===== src/rtl/core_pkg.sv =====
// Shared definitions for the core input-byte stage: FSM states and register constants.
package core_pkg;

  typedef enum logic [1:0] {
    INP_IDLE  = 2'd0,
    INP_WAIT  = 2'd1,
    INP_WRITE = 2'd2
  } inp_state_e;

  localparam logic [4:0] REG_ZERO = 5'd0;

endpackage


===== src/rtl/core_byte_fifo.sv =====
// Byte FIFO with occupancy count; callers must gate push/pop with full/empty.
module core_byte_fifo #(
  parameter int DEPTH = 16,
  parameter int AW    = 4
) (
  input  logic          clk,
  input  logic          rst_n,
  input  logic          push,
  input  logic          pop,
  input  logic [7:0]    din,
  output logic [7:0]    dout,
  output logic [AW:0]   count,
  output logic          full,
  output logic          empty
);

  logic [7:0]    mem [DEPTH];
  logic [AW-1:0] wptr, rptr;

  assign full  = (count == (AW+1)'(DEPTH));
  assign empty = (count == '0);
  assign dout  = mem[rptr];

  always_ff @(posedge clk) begin
    if (push) mem[wptr] <= din;
  end

  // Pointers wrap naturally because DEPTH is a power of two.
  always_ff @(posedge clk) begin
    if (!rst_n) begin
      wptr  <= '0;
      rptr  <= '0;
      count <= '0;
    end else begin
      if (push) wptr <= wptr + 1'b1;
      if (pop)  rptr <= rptr + 1'b1;
      case ({push, pop})
        2'b10:   count <= count + 1'b1;
        2'b01:   count <= count - 1'b1;
        default: count <= count;
      endcase
    end
  end

endmodule


===== src/rtl/core_inport.sv =====
// IN-instruction servicing: buffers UART bytes and writes one byte into the register file per request.
module core_inport
  import core_pkg::*;
#(
  parameter int DEPTH = 16,
  parameter int AW    = 4
) (
  input  logic          CLK,
  input  logic          RST_N,
  input  logic          RX_VALID,
  input  logic [7:0]    RX_DATA,
  output logic          RX_READY,
  input  logic          REQ,
  input  logic [4:0]    REQ_RD,
  output logic          BUSY,
  output logic          DONE,
  output logic          INE,
  output logic [7:0]    INDATA,
  output logic [4:0]    IN_WADDR,
  output logic [AW:0]   COUNT,
  output logic          OVERFLOW
);

  inp_state_e state_q, state_d;
  logic [4:0] rd_q;
  logic [7:0] data_q, fifo_dout;
  logic       fifo_full, fifo_empty, push, pop;

  assign push = RX_VALID && !fifo_full;

  core_byte_fifo #(.DEPTH(DEPTH), .AW(AW)) u_fifo (
    .clk   (CLK),
    .rst_n (RST_N),
    .push  (push),
    .pop   (pop),
    .din   (RX_DATA),
    .dout  (fifo_dout),
    .count (COUNT),
    .full  (fifo_full),
    .empty (fifo_empty)
  );

  always_comb begin
    state_d = state_q;
    pop     = 1'b0;
    case (state_q)
      INP_IDLE:  if (REQ) state_d = INP_WAIT;
      INP_WAIT:  if (!fifo_empty) begin
                   pop     = 1'b1;
                   state_d = INP_WRITE;
                 end
      INP_WRITE: state_d = INP_IDLE;
      default:   state_d = INP_IDLE;
    endcase
  end

  always_ff @(posedge CLK) begin
    if (!RST_N) begin
      state_q  <= INP_IDLE;
      rd_q     <= '0;
      data_q   <= '0;
      OVERFLOW <= 1'b0;
    end else begin
      state_q <= state_d;
      if (state_q == INP_IDLE && REQ) rd_q <= REQ_RD;
      if (pop) data_q <= fifo_dout;
      // Full is judged before any same-cycle pop, so the byte is still lost.
      if (RX_VALID && fifo_full) OVERFLOW <= 1'b1;
    end
  end

  assign RX_READY = !fifo_full;
  assign BUSY     = (state_q != INP_IDLE);
  assign DONE     = (state_q == INP_WRITE);
  assign INE      = (state_q == INP_WRITE) && (rd_q != REG_ZERO);
  assign INDATA   = data_q;
  assign IN_WADDR = rd_q;

endmodule


===== config.mk =====
export PLATFORM = ihp-sg13g2
export DESIGN_NAME = core_inport
export DESIGN_NICKNAME = d
export VERILOG_FILES = /design/src/rtl/core_pkg.sv /design/src/rtl/core_byte_fifo.sv /design/src/rtl/core_inport.sv
export SDC_FILE = /design/constraint.sdc
export NUM_CORES = 1
export LEC_CHECK = 0
export BUFFER_PORTS_ARGS = -buffer_cell sg13g2_buf_2
export CAP_MARGIN = 0
export CORE_MARGIN = 20
export CORE_UTILIZATION = 25
export CTS_BUF_LIST = sg13g2_buf_2 sg13g2_buf_4 sg13g2_buf_8
export DETAILED_ROUTE_END_ITERATION = 16
export PLACE_DENSITY = 0.36
export SYNTH_ARGS = -nofsm -noshare
export SYNTH_HDL_FRONTEND = slang
export SYNTH_SLANG_ARGS = --single-unit

===== constraint.sdc =====
create_clock -name CLK -period 1.7 [get_ports CLK]
set_input_delay 0.34 -clock CLK [delete_from_list [all_inputs] [get_ports CLK]]
set_output_delay 0.34 -clock CLK [all_outputs]
set_load 0.05 [all_outputs]

# Yosys cells after proc, flatten, opt, wreduce, memory -nomap -nowiden
# Memories as Yosys holds them, arrays and structs flattened. A register that Yosys moved wholly into a read port is not among the register bits.
# Cells that the tools add are included.
# word_totals
regBits,21
mem_bits_rw,128
elab_cells,38
memories,1
# memory_table
memory,depth,word_bits,read_ports,rd_ports_with_merged_regs,write_ports,line,text
u_fifo.mem,16,8,1,1,1,core_byte_fifo.sv:17,logic [7:0] mem [DEPTH];
# classes
addsub,4
n_eq_ne,7
n_mux,8
reduce_logical,12
# ops
op,n
$pmux W5 S2,1
$add A4 B1 Y4 const B,2
$add A5 B1 Y5 const B,1
$eq A5 B5 Y1 const B,1
$logic_not A5 Y1,1
$reduce_bool A5 Y1,1
$sub A5 B1 Y5 const B,1
$eq A2 B1 Y1 const B,2
$eq A2 B2 Y1 const B,2
$logic_and A1 B1 Y1,4
$mux W1,4
$mux W2,2
$ne A2 B2 Y1 const B,2
$pmux W2 S2,1
$reduce_bool A2 Y1,2
$logic_not A1 Y1,2
$logic_not A2 Y1,1
$reduce_and A2 Y1,1

# Depth between registers and ports, before layout
# Gate-level depths: netlist of the first run.
# logic_depth
word_depth,5
depth_mapped,8
mapped_depth_nobuf,5

# Cells and area by module
# A second synthesis of the first run with hierarchy kept.
# hier_totals
hier_cells,534
hier_area_um2,13852.3
# modules_own_cells
mod,n_inst,cells_per_inst,area_each_um2
core_byte_fifo,1,458,12431.6
core_inport,1,76,1420.7

# Worst setup path after synthesis of the first run
# Ideal clock, no wire load.
# synth_timing
path_kind,reg2reg
startpoint,register u_fifo.count[0]
endpoint,memory u_fifo.mem[6][7]
arrival_time_ns,1.330
setup_slack_ns,0.247
stages_incl_launch_ff,9
path_buffers,3
synth_period_minus_slack_ns,1.453
path_cell_list,dfrbpq_1 buf_8 or4_1 buf_4 o21ai_1 nor3_2 nand2b_1 buf_8 mux2_2
# synth_via
elab_chain_cells,5
# synth_rtl
element,line,text
start: declaration,core_byte_fifo.sv:12,"output logic [AW:0] count,"
start signal: assignment,core_byte_fifo.sv:38,2'b10: count <= count + 1'b1;
start signal: assignment,core_byte_fifo.sv:39,2'b01: count <= count - 1'b1;
start signal: assignment,core_byte_fifo.sv:40,default: count <= count;
$eq A5 B5 Y1,core_byte_fifo.sv:20,assign full = (count == (AW+1)'(DEPTH));
$logic_not A1 Y1,core_inport.sv:29,assign push = RX_VALID && !fifo_full;
$logic_and A1 B1 Y1,core_inport.sv:29,
$mux W1,core_byte_fifo.sv:25,if (push) mem[wptr] <= din;
$mux W1 (not written as such),core_byte_fifo.sv:25,
end: declaration,core_byte_fifo.sv:17,
# No other way between the ends.

# Final worst setup path of the first run
# layout_timing
startpoint,register u_fifo.count[1]
endpoint,memory u_fifo.mem[1][5]
# The elaborated chain is that of the path after synthesis.

==> results.cfg, run 1 <==
[finish]
utilization_pct = 30.5
fin_cells = 760
area_growth_pct = 18.6
antenna_cells = 0
drive_gt1_share_pct = 15.5
nets = 776

[yosys]
synth_area_leaders = dfrbpq_1 (57%), mux2_1 (18%), mux4_1 (11%)
synth_top_cells_by_count = dfrbpq_1 (157), mux2_1 (135), mux4_1 (40)
syn_area_um2 = 13600
synth_xor_area_share_pct = 1.28
synth_ff_type = dfrbpq_1
synthCells = 512
yosysMostFrequentCell = dfrbpq_1
synth_area_leader_cell = dfrbpq_1
yosys.area.top_type_share_pct = 56.6
seq_area_frac_synth_pct = 56.6
yosysWarnings = 1
avgSynthCellArea_um2 = 26.5
ys_ff_latch = 157
synth.mux.area_fraction_pct = 30.6
synth.distinct_cells = 32
synth-simple-area-share_pct = 5.89
synth_compound_area_share_pct = 0.681
synth_comb_area_leader = multiplexers

[drt]
first_pass_iters = 4
final_antenna_net_count = 0
wl_per_cell_um = 34.1
drtIter0Drc = 128
drt-total-wl_um = 25900
drt-vias-per-instance = 5.64
vias = 4288
drc = 0

[sta]
fanout_violations = 1
finalMaxSlewViolations = 0
finClkSkew_ps = 3.61
tns_ps = 0
tightest_slew_ps = 541
rsz0062_at_grt = no
finalCriticalPeriod_ps = 1520
hold_viol = 0
setup_viol = 0
relSlewSlack_pct = 78.4
max_freq_mhz = 660
finalCritPeriodShare_pct = 89.2

[worst_setup_path]
r2r-end = u_fifo.mem[1][5]
critPathRequiredTime_ps = 1880
worstReg2RegStart = u_fifo.count[1]
rrSetupSlack_ps = 180
start_kind = flip-flop
worst-setup-path-type = flip-flop to flip-flop
r2r_cells = 5
cp-end-kind = flip-flop
arrival_ps = 1690
critPathMaxFanout = 8

[power_and_ir_drop]
sw_frac_of_total_pct = 17.8
p_clk_share_pct = 32.9
combPwrFrac_pct = 10.2
leakage_nw = 2370
p_per_area_nw_per_um2 = 618
power.switching_mw = 1.78
p_int_mw = 8.18
seq_power_share_pct = 56.9
ir_worst_vdd_uv = 4530

[global_route]
grt_pass1_wl_um = 38900
grt_pass1_vias = 4961
track_usage_pct = 4.77
grt-ovfl-total = 0
grt_antenna_before_repair = 0
grt_max_degree = 17

[run_status]
violations = fanout limit
status = finished with violations

[cts]
clk_pin_slew_ps = 30
numClockSinks = 157
numCtsBuffers = 49
ctsHoldBuffers = 0
root_buffer = buf_8
htreeDepth = 5
cts_tree = built
clk_latency_ps = 300
cts_max_path_buffers = 3

[floorplan]
die_area_um2 = 74600
fp.dieW_um = 273
initial_core_util_pct = 25.7
die_height_um = 273
num_rows = 60
core_um2 = 52800
well_tap_count = 0
num_io_pins = 40

[place]
place.gp.congestion = 0.465
port_buffers = 39
dpl.hpwl_um = 19400
dp_cells = 708

[run]
maxCapViolCount = 0

[worst_hold_path]
hold_end = u_fifo.mem[8][6]
hold_class = primary input to flip-flop
min_delay_path_depth = 2
holdCritStartpoint = RX_DATA[6]
[power groups by stage]
stage	Sequential (mW)	Combinational, mW	Clock, mW
2_1_floorplan	5.73	0.771	0
4_1_cts	5.67	1.04	3.35
3_5_place_dp	5.71	1.03	0
6_report	5.67	1.01	3.27
3_3_place_gp	5.71	1.03	0
5_1_grt	5.70	1.12	3.53
[area by class of cell]
type	instances	area [um^2]
Inverter	5	27.2
Sequential cell	157	7690
Tie cell	157	1140
Clock inverter	3	16.3
Timing Repair Buffer	98	860
Multi-Input combinational cell	291	5230
Clock buffer	49	1160
Fill cell	3441	36700
[cell usage in the layout (no fill, tap or decap), types with 2 or more instances in the layout]
cell type	n
a21oi_1	3
and2_1	28
and4_1	2
buf_1	43
buf_2	51
buf_8	52
dfrbpq_1	157
inv_1	8
mux2_1	135
mux2_2	9
mux4_1	40
nand2_1	18
nand2b_1	3
nand3_1	3
nand4_1	5
nor2_1	7
nor2b_1	6
nor3_2	2
nor4_1	3
o21ai_1	4
or2_1	3
tiehi	157
xnor2_1	10
xor2_1	2
[repair_timing]
item,CTS,global route
setup buffers,0,0
gates resized for setup,0,1
setup endpoints to repair,0,5
[sequential cells by signal (all words and copies together) (netlist names)]
signal	count
IN_WADDR	5
INDATA	8
u_fifo.count	5
u_fifo.rptr	4
u_fifo.wptr	4
OVERFLOW	1
u_fifo.mem	128
state_q	2
[logic make-up after synthesis]
logic type	Yosys count
DFF	157
muxes	184
other	1
AOI/OAI and AO/OA	9
xor gates and xnor gates	12
buffers and inverters	63
and+or+nand+nor	86
[how the worst max path moves through the flow]
stage	start	to	slack (ps)
floorplan	u_fifo.count[0]	u_fifo.mem[6][7]	250
global placement	RX_VALID	u_fifo.mem[1][1]	90
detailed placement	RX_VALID	u_fifo.mem[1][1]	110
CTS	u_fifo.count[2]	u_fifo.mem[6][7]	100
global route	u_fifo.count[1]	u_fifo.mem[1][5]	20
finish	u_fifo.count[1]	u_fifo.mem[1][5]	180
[worst max-delay path, stage by stage (launching register included)]
cell	delay, ps
dfrbpq_1	230
nor4_2	290
a21oi_2	200
and3_1	170
nand2_1	270
mux2_1	230
[stage by stage]
step	setup slack, ps	instance area [um^2]	hold WS (ps)	power, mW
after global routing	22.2	16100	228	10.3
after detailed placement	106	14900	289	6.75
final	184	16100	270	9.96
after CTS	104	16100	237	10.1
after floorplan	247	14700	299	6.50
after global placement	93.4	14900	291	6.75
[layer usage]
metal	track usage [%]	routed length [um]
Metal2	10.9	13500
Metal3	8.37	12500
Metal4	0	12
Metal5	0	0
(Power assumes the default switching activity.)
==> run 2: changes to the inputs <==
CTS_BUF_LIST = sg13g2_buf_16   (was sg13g2_buf_2 sg13g2_buf_4 sg13g2_buf_8)
==> results.cfg, run 2 (synthesis gave the netlist of run 1 again) <==
[run_status]
status = finished with violations
violations = fanout limit

[worst_setup_path]
r2r_cells = 5
worst-setup-path-type = flip-flop to flip-flop
critPathMaxFanout = 8
rrSetupSlack_ps = 170
arrival_ps = 1690
cp-end-kind = flip-flop
start_kind = flip-flop
worstReg2RegStart = u_fifo.count[1]
r2r-end = u_fifo.mem[1][5]
critPathRequiredTime_ps = 1860

[sta]
hold_viol = 0
setup_viol = 0
finClkSkew_ps = 2.79
finalMaxSlewViolations = 0
finalCriticalPeriod_ps = 1530
relSlewSlack_pct = 79.4
tns_ps = 0
fanout_violations = 1
finalCritPeriodShare_pct = 89.8
tightest_slew_ps = 518
rsz0062_at_grt = no
max_freq_mhz = 655

[worst_hold_path]
hold_class = primary input to flip-flop
min_delay_path_depth = 2
hold_end = u_fifo.mem[8][6]
holdCritStartpoint = RX_DATA[6]

[cts]
root_buffer = buf_16
numCtsBuffers = 49
cts_tree = built
numClockSinks = 157
clk_pin_slew_ps = 20
ctsHoldBuffers = 0
cts_max_path_buffers = 3
htreeDepth = 5
clk_latency_ps = 280

[floorplan]
fp.dieW_um = 273
initial_core_util_pct = 25.7
die_height_um = 273
num_io_pins = 40
num_rows = 60
die_area_um2 = 74600
core_um2 = 52800
well_tap_count = 0

[finish]
fin_cells = 760
final_cell_mix = dfrbpq_1 (157), tiehi (157), mux2_1 (135)
largest_reg_flops = 128
antenna_cells = 0
nets = 776
largest_register = u_fifo.mem
fill_cells = 3359
area_growth_pct = 26.5
drive_gt1_share_pct = 15.5

[global_route]
grt_pass1_vias = 4980
grt-ovfl-total = 0
track_usage_pct = 4.78
grt_antenna_before_repair = 0
grt_pass1_wl_um = 39000
grt_max_degree = 17

[drt]
first_pass_iters = 4
drc = 0
drt-vias-per-instance = 5.68
drt-total-wl_um = 26000
final_antenna_net_count = 0
vias = 4317
drtIter0Drc = 103
wl_per_cell_um = 34.2

[place]
port_buffers = 39
dp_cells = 708
dpl.hpwl_um = 19400
place.gp.congestion = 0.465

[power_and_ir_drop]
leakage_nw = 2340
p_total_mw = 12.4
ir_worst_vdd_uv = 7570
p_per_area_nw_per_um2 = 721

[run]
maxCapViolCount = 0
[run 2: metrics by stage]
step                      worst slack (ps)  hold WS (ps)  util (%)  cell area (um^2)
after floorplan                        247           299         -             14700
after global placement                93.4           291      28.3             14900
after detailed placement               106           289      28.3             14900
after CTS                             95.2           247      32.5             17200
after global routing                  14.9           246      32.5             17200
final                                  173           284      32.5             17200
[run 2: where the power goes]
group	total, mW	internal, mW	switching (mW)
logic	1.01	0.550	0.462
clock network	5.69	4.18	1.51
registers	5.68	5.52	0.154
[run 2: how the worst max path moves through the flow]
stage                             endpoint       startpoint
final                     u_fifo.mem[1][5]  u_fifo.count[1]
after detailed placement  u_fifo.mem[1][1]         RX_VALID
after floorplan           u_fifo.mem[6][7]  u_fifo.count[0]
after global routing      u_fifo.mem[1][5]  u_fifo.count[1]
after global placement    u_fifo.mem[1][1]         RX_VALID
after CTS                 u_fifo.mem[6][7]  u_fifo.count[2]
[run 2: what timing repair did]
item	4_1_cts	5_1_grt
endpoints found under the hold margin	0	0
setup endpoints to repair	0	8
resized for setup	0	1
setup buffers	0	0
[run 2: layout make-up]
type	count	area [um^2]	area share [%]
clock buffers	49	2220	12.9
tie cells	157	1140	6.63
repair buffers	98	860	5.01
flip-flops and latches	157	7690	44.8
multi-input cells	291	5230	30.4
clock inverters	3	16.3	0.0950
inverters	5	27.2	0.158
[run 2: routing by layer]
metal / up-vias / routed length [um] / global-route usage [%]
Metal1: 2340 / - / -
Metal2: 1973 / 13600 / 11.2
Metal3: 4 / 12400 / 8.22
Metal4: 0 / 6 / 0
Metal5: - / 0 / 0
[run 2: critical path: stages, from the launching register on]
cell,delay [ps]
dfrbpq_1,220
nor4_2,280
a21oi_2,200
and3_1,170
nand2_1,280
mux2_1,240
==> run 3: changes to the inputs <==
CELL_PAD_IN_SITES_DETAIL_PLACEMENT = 0   (was not set)
CELL_PAD_IN_SITES_GLOBAL_PLACEMENT = 1   (was not set)
PLACE_DENSITY = 0.4   (was 0.36)
==> results.cfg, run 3 (synthesis gave the netlist of run 1 again) <==
[run_status]
status = finished with violations
violations = fanout limit

[power_and_ir_drop]
p_clk_share_pct = 45.9
ir_worst_vdd_uv = 11900
seq_power_share_pct = 45.9
p_total_mw = 12.4
leakage_nw = 2350
p_per_area_nw_per_um2 = 717
sw_frac_of_total_pct = 17.3
combPwrFrac_pct = 8.2
power.switching_mw = 2.15
p_int_mw = 10.3

[run]
maxCapViolCount = 0

[sta]
tightest_slew_ps = 409
rsz0062_at_grt = no
max_freq_mhz = 636
finalMaxSlewViolations = 0
finalCriticalPeriod_ps = 1570
finalCritPeriodShare_pct = 92.5
fanout_violations = 1
setup_viol = 0
whs_ps = 238
relSlewSlack_pct = 83.7
finClkSkew_ps = 5.32
hold_viol = 0

[cts]
cts_post_setup_buffers_inserted = 0
clk_pin_slew_ps = 20
htreeDepth = 5
root_buffer = buf_16
numCtsBuffers = 49
cts_tree = built
numClockSinks = 157
clk_latency_ps = 290
cts_max_path_buffers = 3
ctsHoldBuffers = 0

[worst_setup_path]
arrival_ps = 1740
worst-setup-path-type = flip-flop to flip-flop
start_kind = flip-flop
critPathRequiredTime_ps = 1870
critPathMaxFanout = 7
r2r_cells = 5
cp-end-kind = flip-flop

[floorplan]
num_io_pins = 40
fp.dieW_um = 273
core_um2 = 52800
well_tap_count = 0
num_rows = 60
die_area_um2 = 74600
initial_core_util_pct = 25.7
die_height_um = 273

[place]
place.gp.congestion = 0.459
port_buffers = 39
dpl.hpwl_um = 20300

[worst_hold_path]
min_delay_path_depth = 2
hold_class = primary input to flip-flop

[drt]
drt-total-wl_um = 27900
wl_per_cell_um = 36.5
drc = 0
drtIter0Drc = 110
drt-vias-per-instance = 5.62
first_pass_iters = 4
vias = 4296
final_antenna_net_count = 0

[finish]
area_growth_pct = 27.4
largest_reg_flops = 128
multi_input_comb_area_um2 = 5240
drive_gt1_share_pct = 16.9
nets = 781
largest_register = u_fifo.mem
fill_cells = 3300
seqCellArea_um2 = 7690
antenna_cells = 0
final_cell_mix = dfrbpq_1 (157), tiehi (157), mux2_1 (135)

[global_route]
grt_max_degree = 17
grt_pass1_wl_um = 40500
track_usage_pct = 5.09
grt-ovfl-total = 0
grt_antenna_before_repair = 0
grt_pass1_vias = 4873
[run 3: cell types whose count changed in the layout (fill, tap and decap cells not counted), sizes merged]
cell,before,now
buf,147,152
[run 3: path summary, 6_finish.rpt]
check                            to  slack (ps)            start
setup / recovery  u_fifo.mem[14][2]         130  u_fifo.count[3]
hold reg to reg            OVERFLOW         290         OVERFLOW
hold / removal           state_q[1]         240            RST_N
setup reg to reg  u_fifo.mem[14][2]         130  u_fifo.count[3]
[run 3: power by group through the flow]
| stage | clock network, mW | registers [mW] | logic [mW] |
|---|---|---|---|
| detailed placement | 0 | 5.73 | 1.03 |
| global placement | 0 | 5.73 | 1.04 |
| floorplan | 0 | 5.73 | 0.771 |
| finish | 5.70 | 5.69 | 1.02 |
| CTS | 5.80 | 5.69 | 1.04 |
| global route | 5.98 | 5.72 | 1.12 |
[run 3: per-stage QoR]
| step | std cells | util [%] | setup WS [ps] | instance area (um^2) | setup TNS [ps] |
|---|---|---|---|---|---|
| after floorplan | 668 | - | 247 | 14700 | 0 |
| after global placement | 713 | 28.5 | -85.1 | 15000 | -561 |
| after detailed placement | 713 | 28.5 | -95.5 | 15000 | -617 |
| after CTS | 765 | 32.7 | 46.0 | 17300 | 0 |
| after global routing | 765 | 32.8 | 3.93 | 17300 | 0 |
| final | 765 | 32.8 | 128 | 17300 | 0 |
[run 3: layout make-up]
class	instances	share of cell area, %
repair buffers	103	5.57
multi-input cells	291	30.3
clock inverters	3	0.0944
clock buffers	49	12.8
inverters	5	0.157
tie cells	157	6.59
flip-flops and latches	157	44.5
[run 3: what timing repair did]
action,in CTS,in global routing
endpoints found under the hold margin,0,0
cloned,0,0
endpoints found under the setup margin,13,13
resized for setup,2,3
[run 3: worst max-delay path: stages, from the launching register on]
cell and delay [ps]:
dfrbpq_1 270, or4_1 180, o21ai_1 210, nor4_2 330, buf_1 260, mux2_1 210
[run 3: per-layer routing]
metal / up-vias / routed length [um] / part of all wire [%] / track usage, %
Metal3: 20 / 13500 / 48 / 8.96
Metal4: 0 / 161 / 0.58 / 0.0754
Metal2: 1925 / 14200 / 51 / 11.6
Metal5: - / 0 / 0 / 0
Metal1: 2351 / - / - / -
